==> src/rtl/l2_tag_req_arbiter.sv <==
// Arbitrates two tag-lookup requesters and a flush requester onto one L2 tag bank,
// keeping at most one lookup or one flush outstanding at the bank.
module l2_tag_req_arbiter #(
  parameter int TAG_W = 20,
  parameter int SET_W = 8,
  parameter int WAY_W = 3,
  parameter int TMO   = 15
) (
  input  logic                   clk,
  input  logic                   rst,
  input  logic                   req0_valid,
  output logic                   req0_ready,
  input  logic [TAG_W+SET_W-1:0] req0_addr,
  input  logic                   req1_valid,
  output logic                   req1_ready,
  input  logic [TAG_W+SET_W-1:0] req1_addr,
  output logic                   rsp0_valid,
  output logic                   rsp1_valid,
  output logic [WAY_W-1:0]       rsp_way,
  input  logic                   flush_req_valid,
  output logic                   flush_req_ready,
  output logic                   flush_done,
  output logic                   tag_in_valid,
  input  logic                   tag_in_ready,
  output logic [TAG_W-1:0]       tag_in_data,
  output logic                   set_in_valid,
  input  logic                   set_in_ready,
  output logic [SET_W-1:0]       set_in_data,
  input  logic                   way_out_valid,
  output logic                   way_out_ready,
  input  logic [WAY_W-1:0]       way_out_data,
  output logic                   flush_in_valid,
  input  logic                   flush_in_ready,
  input  logic                   flush_complete_valid,
  output logic                   flush_complete_ready,
  output logic                   busy,
  output logic                   tmo_err
);

  localparam int CNT_W = $clog2(TMO + 1);

  typedef enum logic [2:0] {
    IDLE,
    ISSUE,
    WAIT_RSP,
    FLUSH_ISSUE,
    FLUSH_WAIT
  } state_t;

  state_t             state_q, state_d;
  logic               last_q, last_d;
  logic               owner_q, owner_d;
  logic [2:0]         age_q, age_d;
  logic [CNT_W-1:0]   cnt_q, cnt_d;
  logic [CNT_W-1:0]   cnt_inc;
  logic [TAG_W-1:0]   tag_q, tag_d;
  logic [SET_W-1:0]   set_q, set_d;
  logic               tag_pend_q, tag_pend_d;
  logic               set_pend_q, set_pend_d;
  logic               rsp0_q, rsp0_d;
  logic               rsp1_q, rsp1_d;
  logic [WAY_W-1:0]   rsp_way_q, rsp_way_d;
  logic               flush_done_q, flush_done_d;
  logic               tmo_q, tmo_d;
  logic               grant0, grant1, flush_gnt;

  always_comb begin
    state_d      = state_q;
    last_d       = last_q;
    owner_d      = owner_q;
    age_d        = age_q;
    cnt_d        = cnt_q;
    tag_d        = tag_q;
    set_d        = set_q;
    tag_pend_d   = tag_pend_q;
    set_pend_d   = set_pend_q;
    rsp0_d       = 1'b0;
    rsp1_d       = 1'b0;
    rsp_way_d    = '0;
    flush_done_d = 1'b0;
    tmo_d        = tmo_q;
    grant0       = 1'b0;
    grant1       = 1'b0;
    flush_gnt    = 1'b0;
    cnt_inc      = (cnt_q == CNT_W'(TMO)) ? cnt_q : cnt_q + 1'b1;

    // A bank response with no lookup outstanding is a protocol error.
    if (way_out_valid && (state_q != WAIT_RSP)) tmo_d = 1'b1;

    unique case (state_q)
      IDLE: begin
        // last_q == 0 favours requester 1, so it wins the first tie after reset.
        if (flush_req_valid && (age_q == 3'd4)) begin
          flush_gnt = 1'b1;
        end else if (req0_valid || req1_valid) begin
          if (req1_valid && (!last_q || !req0_valid)) grant1 = 1'b1;
          else                                        grant0 = 1'b1;
        end else if (flush_req_valid) begin
          flush_gnt = 1'b1;
        end

        if (grant0 || grant1) begin
          owner_d    = grant1;
          tag_d      = grant1 ? req1_addr[TAG_W+SET_W-1:SET_W] : req0_addr[TAG_W+SET_W-1:SET_W];
          set_d      = grant1 ? req1_addr[SET_W-1:0] : req0_addr[SET_W-1:0];
          last_d     = ~last_q;
          tag_pend_d = 1'b1;
          set_pend_d = 1'b1;
          state_d    = ISSUE;
          if (flush_req_valid && (age_q != 3'd4)) age_d = age_q + 3'd1;
        end else if (flush_gnt) begin
          age_d   = '0;
          state_d = FLUSH_ISSUE;
        end
      end

      ISSUE: begin
        if (tag_in_ready) tag_pend_d = 1'b0;
        if (set_in_ready) set_pend_d = 1'b0;
        if ((!tag_pend_q || tag_in_ready) && (!set_pend_q || set_in_ready)) begin
          cnt_d   = '0;
          state_d = WAIT_RSP;
        end
      end

      WAIT_RSP: begin
        if (way_out_valid) begin
          rsp0_d    = ~owner_q;
          rsp1_d    = owner_q;
          rsp_way_d = way_out_data;
          cnt_d     = '0;
          state_d   = IDLE;
        end else if (cnt_inc == CNT_W'(TMO)) begin
          rsp0_d  = ~owner_q;
          rsp1_d  = owner_q;
          tmo_d   = 1'b1;
          cnt_d   = '0;
          state_d = IDLE;
        end else begin
          cnt_d = cnt_inc;
        end
      end

      FLUSH_ISSUE: begin
        if (flush_in_ready) state_d = FLUSH_WAIT;
      end

      FLUSH_WAIT: begin
        if (flush_complete_valid) begin
          flush_done_d = 1'b1;
          state_d      = IDLE;
        end
      end

      default: state_d = IDLE;
    endcase
  end

  always_ff @(posedge clk or negedge rst) begin
    if (!rst) begin
      state_q      <= IDLE;
      last_q       <= 1'b0;
      owner_q      <= 1'b0;
      age_q        <= '0;
      cnt_q        <= '0;
      tag_q        <= '0;
      set_q        <= '0;
      tag_pend_q   <= 1'b0;
      set_pend_q   <= 1'b0;
      rsp0_q       <= 1'b0;
      rsp1_q       <= 1'b0;
      rsp_way_q    <= '0;
      flush_done_q <= 1'b0;
      tmo_q        <= 1'b0;
    end else begin
      state_q      <= state_d;
      last_q       <= last_d;
      owner_q      <= owner_d;
      age_q        <= age_d;
      cnt_q        <= cnt_d;
      tag_q        <= tag_d;
      set_q        <= set_d;
      tag_pend_q   <= tag_pend_d;
      set_pend_q   <= set_pend_d;
      rsp0_q       <= rsp0_d;
      rsp1_q       <= rsp1_d;
      rsp_way_q    <= rsp_way_d;
      flush_done_q <= flush_done_d;
      tmo_q        <= tmo_d;
    end
  end

  // Readies are combinational grants; gating with rst keeps them low during reset.
  assign req0_ready           = rst & grant0;
  assign req1_ready           = rst & grant1;
  assign flush_req_ready      = rst & flush_gnt;
  assign tag_in_valid         = tag_pend_q;
  assign set_in_valid         = set_pend_q;
  assign tag_in_data          = tag_q;
  assign set_in_data          = set_q;
  assign way_out_ready        = 1'b1;
  assign rsp0_valid           = rsp0_q;
  assign rsp1_valid           = rsp1_q;
  assign rsp_way              = rsp_way_q;
  assign flush_in_valid       = (state_q == FLUSH_ISSUE);
  assign flush_complete_ready = (state_q == FLUSH_WAIT);
  assign flush_done           = flush_done_q;
  assign busy                 = (state_q != IDLE);
  assign tmo_err              = tmo_q;

endmodule

==> config.mk <==
export PLATFORM = asap7
export DESIGN_NAME = l2_tag_req_arbiter
export DESIGN_NICKNAME = d
export VERILOG_FILES = /design/src/rtl/l2_tag_req_arbiter.sv
export SDC_FILE = /design/constraint.sdc
export NUM_CORES = 1
export LEC_CHECK = 0
export ABC_AREA = 1
export BUFFER_PORTS_ARGS = -buffer_cell BUFx2_ASAP7_75t_R
export CAP_MARGIN = 20
export CORE_MARGIN = 1.2
export CORE_UTILIZATION = 30
export CORNER = WC
export CTS_BUF_LIST = BUFx4_ASAP7_75t_R BUFx8_ASAP7_75t_R BUFx16f_ASAP7_75t_R
export DETAILED_ROUTE_END_ITERATION = 10
export HOLD_SLACK_MARGIN = 5.0
export SLEW_MARGIN = 20
export SYNTH_ARGS = -nofsm -noshare
export SYNTH_HDL_FRONTEND = slang
export SYNTH_SLANG_ARGS = --single-unit
export TNS_END_PERCENT = 1
==> constraint.sdc <==
# times in ps, capacitances in fF
create_clock -name clk -period 950 [get_ports clk]
set_input_delay 190 -clock clk [delete_from_list [all_inputs] [get_ports clk]]
set_output_delay 190 -clock clk [all_outputs]
set_load 2 [all_outputs]
==> results of run 1 <==
[logic make-up after synthesis]
| logic type | synth area share [%] |
|---|---|
| flops | 41.5 |
| simple gates | 26.2 |
| other cells | 0.0977 |
| buf+inv | 10.5 |
| compound gates | 21.0 |
| xor+xnor | 0.717 |
[registers in the layout (all words and copies together), names as in the netlist]
| signal | cells |
|---|---|
| age_q | 3 |
| cnt_q | 4 |
| flush_done | 1 |
| last_q | 1 |
| owner_q | 1 |
| rsp0_valid | 1 |
| rsp1_valid | 1 |
| rsp_way | 3 |
| set_in_data | 8 |
| set_in_valid | 1 |
| state_q | 3 |
| tag_in_data | 20 |
| tag_in_valid | 1 |
| tmo_err | 1 |
[layout make-up]
type | count | share of cell area [%]
clock buffer | 7 | 1.39
inverter | 58 | 4.66
multi-input combinational | 192 | 37.9
sequential | 49 | 32.8
tap | 88 | 4.53
tie | 50 | 3.86
timing repair buffer | 115 | 14.8
[stage by stage]
stage               cells  utilization [%]
global route          559             39.2
global placement      552             38.7
finish                559             39.2
floorplan             365                -
detailed placement    552             38.7
CTS                   559             39.2
[cells in the mapped netlist, drive strengths merged]
master / number / share of area, %
NOR2: 48 / 9.5
NAND2: 39 / 11
AO21: 7 / 1.4
XOR2: 2 / 0.72
DFFASRHQN: 49 / 41
INV: 58 / 5.9
OA21: 4 / 0.91
NAND3: 5 / 2.1
OAI22: 4 / 1.3
AND3: 10 / 2.0
AND2: 5 / 0.98
OR3: 2 / 0.39
BUF: 16 / 4.6
AOI22: 3 / 0.98
OAI21: 61 / 16
TIEHI: 1 / 0.098
AOI21: 2 / 0.52
[worst max-delay path: cells and delay by family]
family | cells | cell delay [ps]
AND/OR/NAND/NOR | 1 | 54
buffers and inverters | 4 | 143
AO/OA/AOI/OAI | 2 | 120
[where the power goes]
group          switching, W   total, W  internal (W)
combinational      0.000108   0.000177     0.0000687
sequential        0.0000129  0.0000894     0.0000763
clock             0.0000149  0.0000266     0.0000117
[metal layers]
| layer | vias up | GRT usage (%) | part of all wire [%] |
|---|---|---|---|
| M5 | 0 | 3.09 | 7.2 |
| M7 | - | 0 | 0 |
| M4 | 65 | 2.92 | 9.9 |
| M6 | 0 | 0 | 0 |
| M3 | 176 | 10.7 | 44 |
| M2 | 1655 | 12.0 | 39 |
| M1 | 1235 | - | - |
[worst max-delay path by stage]
stage / start / to / slack (ps) / cells after the start
after detailed placement: req1_valid / req1_ready / 245 / 7
after global placement: req1_valid / req1_ready / 250 / 7
final: req1_valid / req1_ready / 250 / 7
after floorplan: flush_req_valid / req0_ready / 351 / 6
after global routing: age_q[0] / req1_ready / 231 / 5
after CTS: req1_valid / req1_ready / 246 / 7
==> run_results.csv, run 1 <==
group,metric,value,unit
worst_setup_path,worstSetupPathType,"in2out",
timing,tightest_slew,215,ps
route,wl_m3,428,um
global_routing,grt_pass1_wl,1.57,mm
route,route.m4.wl,96,um
timing,finalMaxSlewViolations,0,
cells_and_area,n_antenna_cell,0,
timing,min_period,700,ps
route,first_pass_iters,4,
route,antenna_left,0,
cells_and_area,fin_nets,540,
outcome,outcome,"finished, final reports clean",
hold_path,hp-class,"reg2reg",
cells_and_area,stdcell_area,56.6,um^2
route,dr.first_iter.drc_count,32,
timing,fin_tns_setup,0,ps
route,wl_m2,373,um
cells_and_area,area_growth,26.4,%
cts,post-cts-setup-buffers,0,
die,rows,44,
flow_run,max_cap_viol_count,0,
yosys,yosys_warnings,1,
hold_path,min_from,"cnt_q[2]",
cts,tritoncts,"built",
pwr,irDropWorstVdd,0.00118,V
timing,max-slew-margin-rel,32.8,%
placement,place.gp.congestion,0.558,
yosys,yosysSeqAreaShare,41.5,%
worst_setup_path,worstPathRequired,760,ps
cts,clkSlewWorstSetupHoldPaths,41,ps
timing,min_period_over_period,73.7,%
global_routing,grt_pass1_vias,3255,
timing,worst_slack,250,ps
hold_path,hold_path_depth,1,
yosys,ys_seq_elements,49,
placement,dp_hpwl,783,um
timing,fin_skew,6.31,ps
cts,cts_max_level,2,
route,via_per_inst,5.60,
timing,hold_slack,91.8,ps
worst_setup_path,r2r_cells,6,
die,core_area,144,um^2
die,dieArea,214,um^2
pwr,power-per-cell-area,5180,nW/um^2
worst_setup_path,worstPathArrival,510,ps
cells_and_area,multi_input_area,21.5,um^2
worst_setup_path,rr_endpoint,"set_in_data[6]",
yosys,syn-cell-area,44.8,um^2
worst_setup_path,r2r-start,"age_q[0]",
timing,max_freq,1430,MHz
worst_setup_path,cpMostUsedCell,"BUFx2",
global_routing,grt_use_total,5.84,%
worst_setup_path,slowest_delay,82,ps
die,die_x,14.6,um
yosys,netlist_instances,316,
cts,hold_buffers,0,
pwr,p_total,0.000293,W
global_routing,grt_overflow,0,
cts,clock_latency,86,ps
die,initial_core_util,31.0,%
yosys,yosysUniqueCellTypes,27,
cells_and_area,ff_latch_area,18.6,um^2
cells_and_area,most-common-layout-cells,"115 x BUFx2, 61 x OAI21x1, 54 x INVx1, 50 x TIEHIx1, 49 x DFFASRHQNx1",
cts,clockBufferDepth,2,
cells_and_area,nFillCells,736,
global_routing,grt_max_degree,32,
route,wl_per_cell,1.73,um
yosys,synth_area_per_cell,0.142,um^2
cts,cts-buffers-inserted,5,
die,fp.dieH,14.6,um
route,num_vias,3131,
cts,root_buffer,"BUFx4",
pwr,cellLeakagePower,495,nW
worst_setup_path,cpMaxStageDelayCell,"AO21x2",
worst_setup_path,path_cells,"BUFx2 -> INVx1 -> AO21x1 -> AO21x2 -> INVx2 -> AND3x1 -> BUFx2",
timing,rsz0062_at_grt,"no",
timing,setup_viol,0,
placement,io_buffer_count,111,
worst_setup_path,critPathLaunchType,"input port",
route,route.detailed.drc,0,
timing,finalHoldViolations,0,
worst_setup_path,cp_max_fo,14,
cells_and_area,drive_gt1_share,35.9,%
cts,numClockSinks,49,
placement,dpl_worst_slack,245,ps
hold_path,worstHoldEndpoint,"cnt_q[2]",
worst_setup_path,r2r_setup_slack,413,ps
die,io_pins,113,
route,wl,968,um
cells_and_area,final_common_cell,"BUFx2",
placement,place_area,55.8,um^2
cts,cts.repair.resized,0,
worst_setup_path,endpoint_kind,"output port",
Power figures use the tool's default switching activity.
==> run 2: changes to the inputs <==
==> constraint.sdc (replaced) <==
# times in ps, capacitances in fF
create_clock -name clk -period 658 [get_ports clk]
set_input_delay 131.6 -clock clk [delete_from_list [all_inputs] [get_ports clk]]
set_output_delay 131.6 -clock clk [all_outputs]
set_load 2 [all_outputs]
==> run 2 against run 1 <==
Against the previous run: non-clock buffer count grew 4; combinational power rose by 46%; first-iteration DRC count rose by 6.3%; highest routed layer unchanged; final area grew 0.62%; clock power rose by 21%; utilization is 0.24 points higher; via count shrank 0.16%; cell count increased by 0.54%; global-route usage down 0.22 points; register-to-register slack lost 210 ps.
==> run_results.csv, run 2 (synthesized netlist as in run 1, its figures left out) <==
group,metric,value,unit
cells_and_area,drive_gt1_share,36.3,%
global_routing,grt_use_total,5.61,%
pwr,p_sw_share,46.8,%
worst_setup_path,rr_endpoint,"last_q",
timing,fin_tns_setup,0,ps
route,via_per_inst,5.56,
timing,min_period_over_period,87.0,%
worst_setup_path,worstPathArrival,441,ps
pwr,p_comb_share,61.6,%
die,rows,44,
placement,place.gp.congestion,0.557,
die,core_area,144,um^2
cells_and_area,area_growth,27.2,%
pwr,p_total,0.000419,W
route,first_pass_iters,3,
placement,dp_hpwl,740,um
timing,max-slew-margin-rel,37.4,%
worst_setup_path,r2r_cells,4,
worst_setup_path,worstPathRequired,526,ps
route,wl_m2,333,um
global_routing,grt_overflow,0,
cts,clockBufferDepth,2,
pwr,pwr-share-clk,7.7,%
route,route.detailed.drc,0,
cts,cts_max_level,2,
global_routing,grt_pass1_wl,1.51,mm
cts,clock_latency,86,ps
worst_setup_path,r2r-start,"state_q[1]",
timing,min_period,573,ps
timing,fin_skew,6.95,ps
pwr,cellLeakagePower,502,nW
timing,finalHoldViolations,0,
placement,io_buffer_count,111,
timing,max_freq,1750,MHz
flow_run,max_cap_viol_count,0,
die,io_pins,113,
timing,finalMaxSlewViolations,0,
cts,hold_buffers,0,
timing,setup_viol,0,
cells_and_area,final_common_cell,"BUFx2",
route,route.m4.wl,100,um
route,antenna_left,0,
worst_setup_path,crit_start,"state_q[1]",
cts,cts-buffers-inserted,5,
cells_and_area,fin_nets,544,
global_routing,grt_pass1_vias,3360,
cells_and_area,most-common-layout-cells,"116 x BUFx2, 61 x OAI21x1, 54 x INVx1, 50 x TIEHIx1, 49 x DFFASRHQNx1",
timing,rsz0062_at_grt,"no",
pwr,internal_power,0.000222,W
cts,post-cts-setup-buffers,0,
route,wl_per_cell,1.65,um
pwr,power-per-cell-area,7360,nW/um^2
cts,cts.repair.resized,0,
cells_and_area,largest_reg_flops,20,
worst_setup_path,crit_path_end,"flush_req_ready",
hold_path,hp-class,"in2async",
worst_setup_path,critPathLaunchType,"flip-flop",
worst_setup_path,r2r_setup_slack,199,ps
die,dieArea,214,um^2
die,initial_core_util,31.0,%
outcome,outcome,"finished, final reports clean",
placement,dpl_worst_slack,163,ps
global_routing,grt_max_degree,32,
route,dr.first_iter.drc_count,34,
cts,root_buffer,"BUFx4",
pwr,p_seq_share,30.8,%
worst_setup_path,endpoint_kind,"output port",
cells_and_area,n_antenna_cell,0,
pwr,irDropWorstVdd,0.00144,V
cts,numClockSinks,49,
route,wl,930,um
route,num_vias,3126,
die,die_x,14.6,um
pwr,p_sw,0.000196,W
route,wl_m3,426,um
timing,worst_slack,85.4,ps
worst_setup_path,cp_max_fo,6,
die,fp.dieH,14.6,um
worst_setup_path,worstSetupPathType,"reg2out",
cts,clkSlewWorstSetupHoldPaths,40,ps
cts,tritoncts,"built",
timing,tightest_slew,200,ps
-- run 2: cell types whose count changed in the layout (fill, tap and decap cells not counted), sizes merged --
| cell | change |
|---|---|
| INV | +1 |
| BUF | +2 |
-- run 2: layout make-up --
cell class              count  area, um^2
flip-flops and latches     49        18.6
clock inverters             1      0.0583
multi-input cells         192        21.5
well taps                  88        2.57
tie cells                  50        2.19
clock buffers               5       0.510
inverters                  58        2.64
repair buffers            119        8.95
fillers                   760        87.4
-- run 2: power groups by stage --
| stage | clock, W | sequential [W] | combinational [W] |
|---|---|---|---|
| 2_1_floorplan | 0 | 0.000126 | 0.000224 |
| 3_3_place_gp | 0 | 0.000131 | 0.000258 |
| 3_5_place_dp | 0 | 0.000131 | 0.000261 |
| 4_1_cts | 0.0000336 | 0.000129 | 0.000262 |
| 5_1_grt | 0.0000360 | 0.000131 | 0.000274 |
| 6_report | 0.0000322 | 0.000129 | 0.000258 |
-- run 2: metal layers --
layer  track usage (%)  vias up  share of wire (%)
M5                2.76        0                7.5
M6                   0        0                  0
M4                3.26       64                 11
M1                   -     1242                  -
M3                10.9      176                 46
M7                   0        -                  0
M2                10.7     1644                 36
-- run 2: how the worst min path moves through the flow --
stage / end / cells after the start
4_1_cts: tag_in_valid / 1
6_report: tag_in_valid / 1
5_1_grt: set_in_valid / 1
3_5_place_dp: cnt_q[3] / 1
3_3_place_gp: cnt_q[2] / 1
2_1_floorplan: cnt_q[2] / 1
-- run 2: worst max-delay path, stage by stage (launching register included) --
cell and delay [ps]:
DFFASRHQNx1 148, NAND3x2 73, NOR2x1 55, AND3x1 41, BUFx2 35
-- run 2: stage by stage --
step	instance area (um^2)	hold slack [ps]	instances	utilization (%)
global route	56.9	49.1	562	39.5
CTS	56.9	50.6	562	39.5
global placement	56.0	92.0	554	38.8
floorplan	46.9	88.4	365	-
finish	56.9	53.6	562	39.5
detailed placement	56.4	93.8	556	39.1
==> run 3: changes to the inputs <==
--- a/config.mk
+++ b/config.mk
@@ -5,7 +5,6 @@
 export SDC_FILE = /design/constraint.sdc
 export NUM_CORES = 1
 export LEC_CHECK = 0
-export ABC_AREA = 1
 export BUFFER_PORTS_ARGS = -buffer_cell BUFx2_ASAP7_75t_R
 export CAP_MARGIN = 20
 export CORE_MARGIN = 1.2
==> run 3 against run 2 <==
Against the previous run: power down 10%; clock power up 14%; utilization increased by 0.82 points; sequential power barely moved; global-route usage up 0.21 points; register-to-register slack got worse by 16 ps; sequential share of layout area is 2.6 points higher; wire length is 2.6% higher; synthesized cell count fell by 3.8%; critical path type unchanged.
==> run_results.csv, run 3 <==
group,metric,value,unit
outcome,outcome,"finished, final reports clean",
yosys,ys_top_cells_by_count,"56 x OA21x2, 50 x INVx1, 49 x DFFASRHQNx1",
global_routing,grt_use_total,5.83,%
timing,finalHoldViolations,0,
timing,min_period_over_period,86.6,%
cells_and_area,largest_reg_flops,20,
yosys,synth_area_per_cell,0.133,um^2
timing,setup_viol,0,
hold_path,hp-class,"in2async",
route,route.detailed.drc,0,
route,wl_m3,419,um
pwr,irDropWorstVdd,0.00192,V
timing,min_period,570,ps
yosys,netlist_instances,304,
die,dieArea,197,um^2
cells_and_area,drive_gt1_share,43.7,%
route,route.m4.wl,80,um
route,wl_per_cell,1.75,um
route,dr.max_layer_used,"M5",
timing,fin_skew,5.51,ps
timing,worst_slack,88.2,ps
cts,tritoncts,"built",
yosys,yosysUniqueCellTypes,28,
yosys,synth.most_common_cell,"OA21x2",
timing,tightest_slew,211,ps
route,via_per_inst,6.03,
worst_setup_path,r2r-start,"age_q[2]",
placement,dp_hpwl,728,um
cts,root_buffer,"BUFx4",
worst_setup_path,cp_max_fo,6,
yosys,yosys_warnings,1,
route,num_vias,3278,
cts,hold_buffers,0,
yosys,synth_top_area_share,45.8,%
worst_setup_path,crit_start,"age_q[2]",
cts,clkSlewWorstSetupHoldPaths,40,ps
die,io_pins,113,
cells_and_area,area_growth,30.3,%
die,core_area,131,um^2
die,rows,42,
cells_and_area,final_common_cell,"BUFx2",
yosys,synth_area_leaders,"DFFASRHQNx1 46%, OA21x2 14%, NAND2x1 7.1%, OR3x1 7.1%, INVx1 5.4%",
die,die_x,14.0,um
worst_setup_path,worstPathRequired,526,ps
cts,cts_max_level,2,
placement,io_buffer_count,111,
worst_setup_path,endpoint_kind,"output port",
route,first_pass_iters,2,
route,wl_m2,385,um
placement,place.gp.congestion,0.521,
cts,clock_latency,83,ps
cells_and_area,fin_nets,528,
die,fp.dieH,14.0,um
timing,finalMaxSlewViolations,0,
global_routing,grt_max_degree,37,
worst_setup_path,worstSetupPathType,"reg2out",
cells_and_area,fin_util,40.3,%
global_routing,grt_overflow,0,
placement,place_inst,536,
cells_and_area,n_antenna_cell,0,
cts,cts-buffers-inserted,5,
route,dr.first_iter.drc_count,51,
route,antenna_left,0,
cells_and_area,most-common-layout-cells,"118 x BUFx2, 56 x OA21x2, 50 x INVx1, 50 x TIEHIx1, 49 x DFFASRHQNx1",
cts,cts.repair.resized,0,
cts,numClockSinks,49,
yosys,synth_top_area_cell,"DFFASRHQNx1",
cts,clockBufferDepth,2,
global_routing,grt_pass1_wl,1.48,mm
pwr,cellLeakagePower,489,nW
pwr,power-per-cell-area,7120,nW/um^2
placement,dpl_worst_slack,152,ps
cells_and_area,instances_no_fill,544,
yosys,ys_seq_elements,49,
yosys,syn-cell-area,40.5,um^2
route,wl,954,um
yosys,yosysSeqAreaShare,45.8,%
worst_setup_path,critPathLaunchType,"flip-flop",
yosys,synth-main-ff-cell,"DFFASRHQNx1",
flow_run,max_cap_viol_count,0,
die,initial_core_util,30.9,%
worst_setup_path,worstPathArrival,438,ps
global_routing,grt_pass1_vias,3136,
timing,max-slew-margin-rel,34.1,%
yosys,synthArstFlopShare,100,%
timing,rsz0062_at_grt,"no",
cts,post-cts-setup-buffers,0,
timing,max_freq,1760,MHz
timing,fin_tns_setup,0,ps
run 3: cell types whose count changed after synthesis, moves of 5 or more:
cell | before | now
BUFx2 | 6 | 13
OR3x1 | 2 | 33
NAND2x1 | 11 | 33
NOR2x1 | 47 | 4
OR2x2 | 0 | 5
NAND2x2 | 28 | 0
AO21x1 | 6 | 13
OA21x2 | 4 | 56
INVx1 | 55 | 50
OAI21x1 | 61 | 6
run 3: metrics by stage:
step / total power (W) / area [um^2] / hold slack (ps)
6_report: 0.000376 / 52.8 / 54.0
3_5_place_dp: 0.000343 / 52.0 / 91.1
3_3_place_gp: 0.000340 / 52.0 / 89.3
2_1_floorplan: 0.000302 / 42.7 / 84.1
4_1_cts: 0.000380 / 52.8 / 53.2
5_1_grt: 0.000394 / 52.8 / 52.5
run 3: path summary, 6_finish.rpt:
kind | end | slack (ps) | depth (start not counted)
worst max register to register | tag_in_data[16] | 182 | 5
worst min register to register | age_q[2] | 89 | 1
worst min-delay path | state_q[1] | 54 | 1
min in group clk | rsp_way[2] | 64 | 2
worst max-delay path | flush_req_ready | 88 | 5
max in group asynchronous | tag_in_data[17] | 450 | 2
run 3: layout make-up:
class	instances	area, um^2
tie	50	2.19
multi-input combinational	183	17.8
timing repair buffer	119	8.69
sequential	49	18.6
inverter	51	2.26
clock buffer	7	0.714
clock inverter	1	0.0875
fill	701	78.3
tap	84	2.45
run 3: cells by family (layout without fill, tap and decap cells):
| family | after synthesis | after routing | share of synthesized area, % |
|---|---|---|---|
| simple gates | 99 | 99 | 22.3 |
| compound gates | 83 | 83 | 21.2 |
| other cells | 1 | 50 | 0.108 |
| flops | 49 | 49 | 45.8 |
| buf+inv | 71 | 178 | 10.1 |
| xor+xnor | 1 | 1 | 0.396 |
run 3: where the power goes:
group          leakage [nW]  internal, W  switching, W
Sequential              122     0.000109     0.0000234
Combinational           354     0.000104      0.000103
Clock                  13.0    0.0000156     0.0000212
Total                   489     0.000228      0.000147
run 3: critical path: stages (launching register included):
cell and delay (ps):
DFFASRHQNx1 113, INVx1 27, AND4x1 78, OR2x2 56, AND4x1 47, BUFx2 34
run 3: per-layer routing:
layer / up-vias / track usage (%)
M6: 0 / 0
M1: 1254 / -
M4: 70 / 1.98
M2: 1759 / 12.9
M5: 0 / 2.86
M3: 195 / 11.0
M7: - / 0
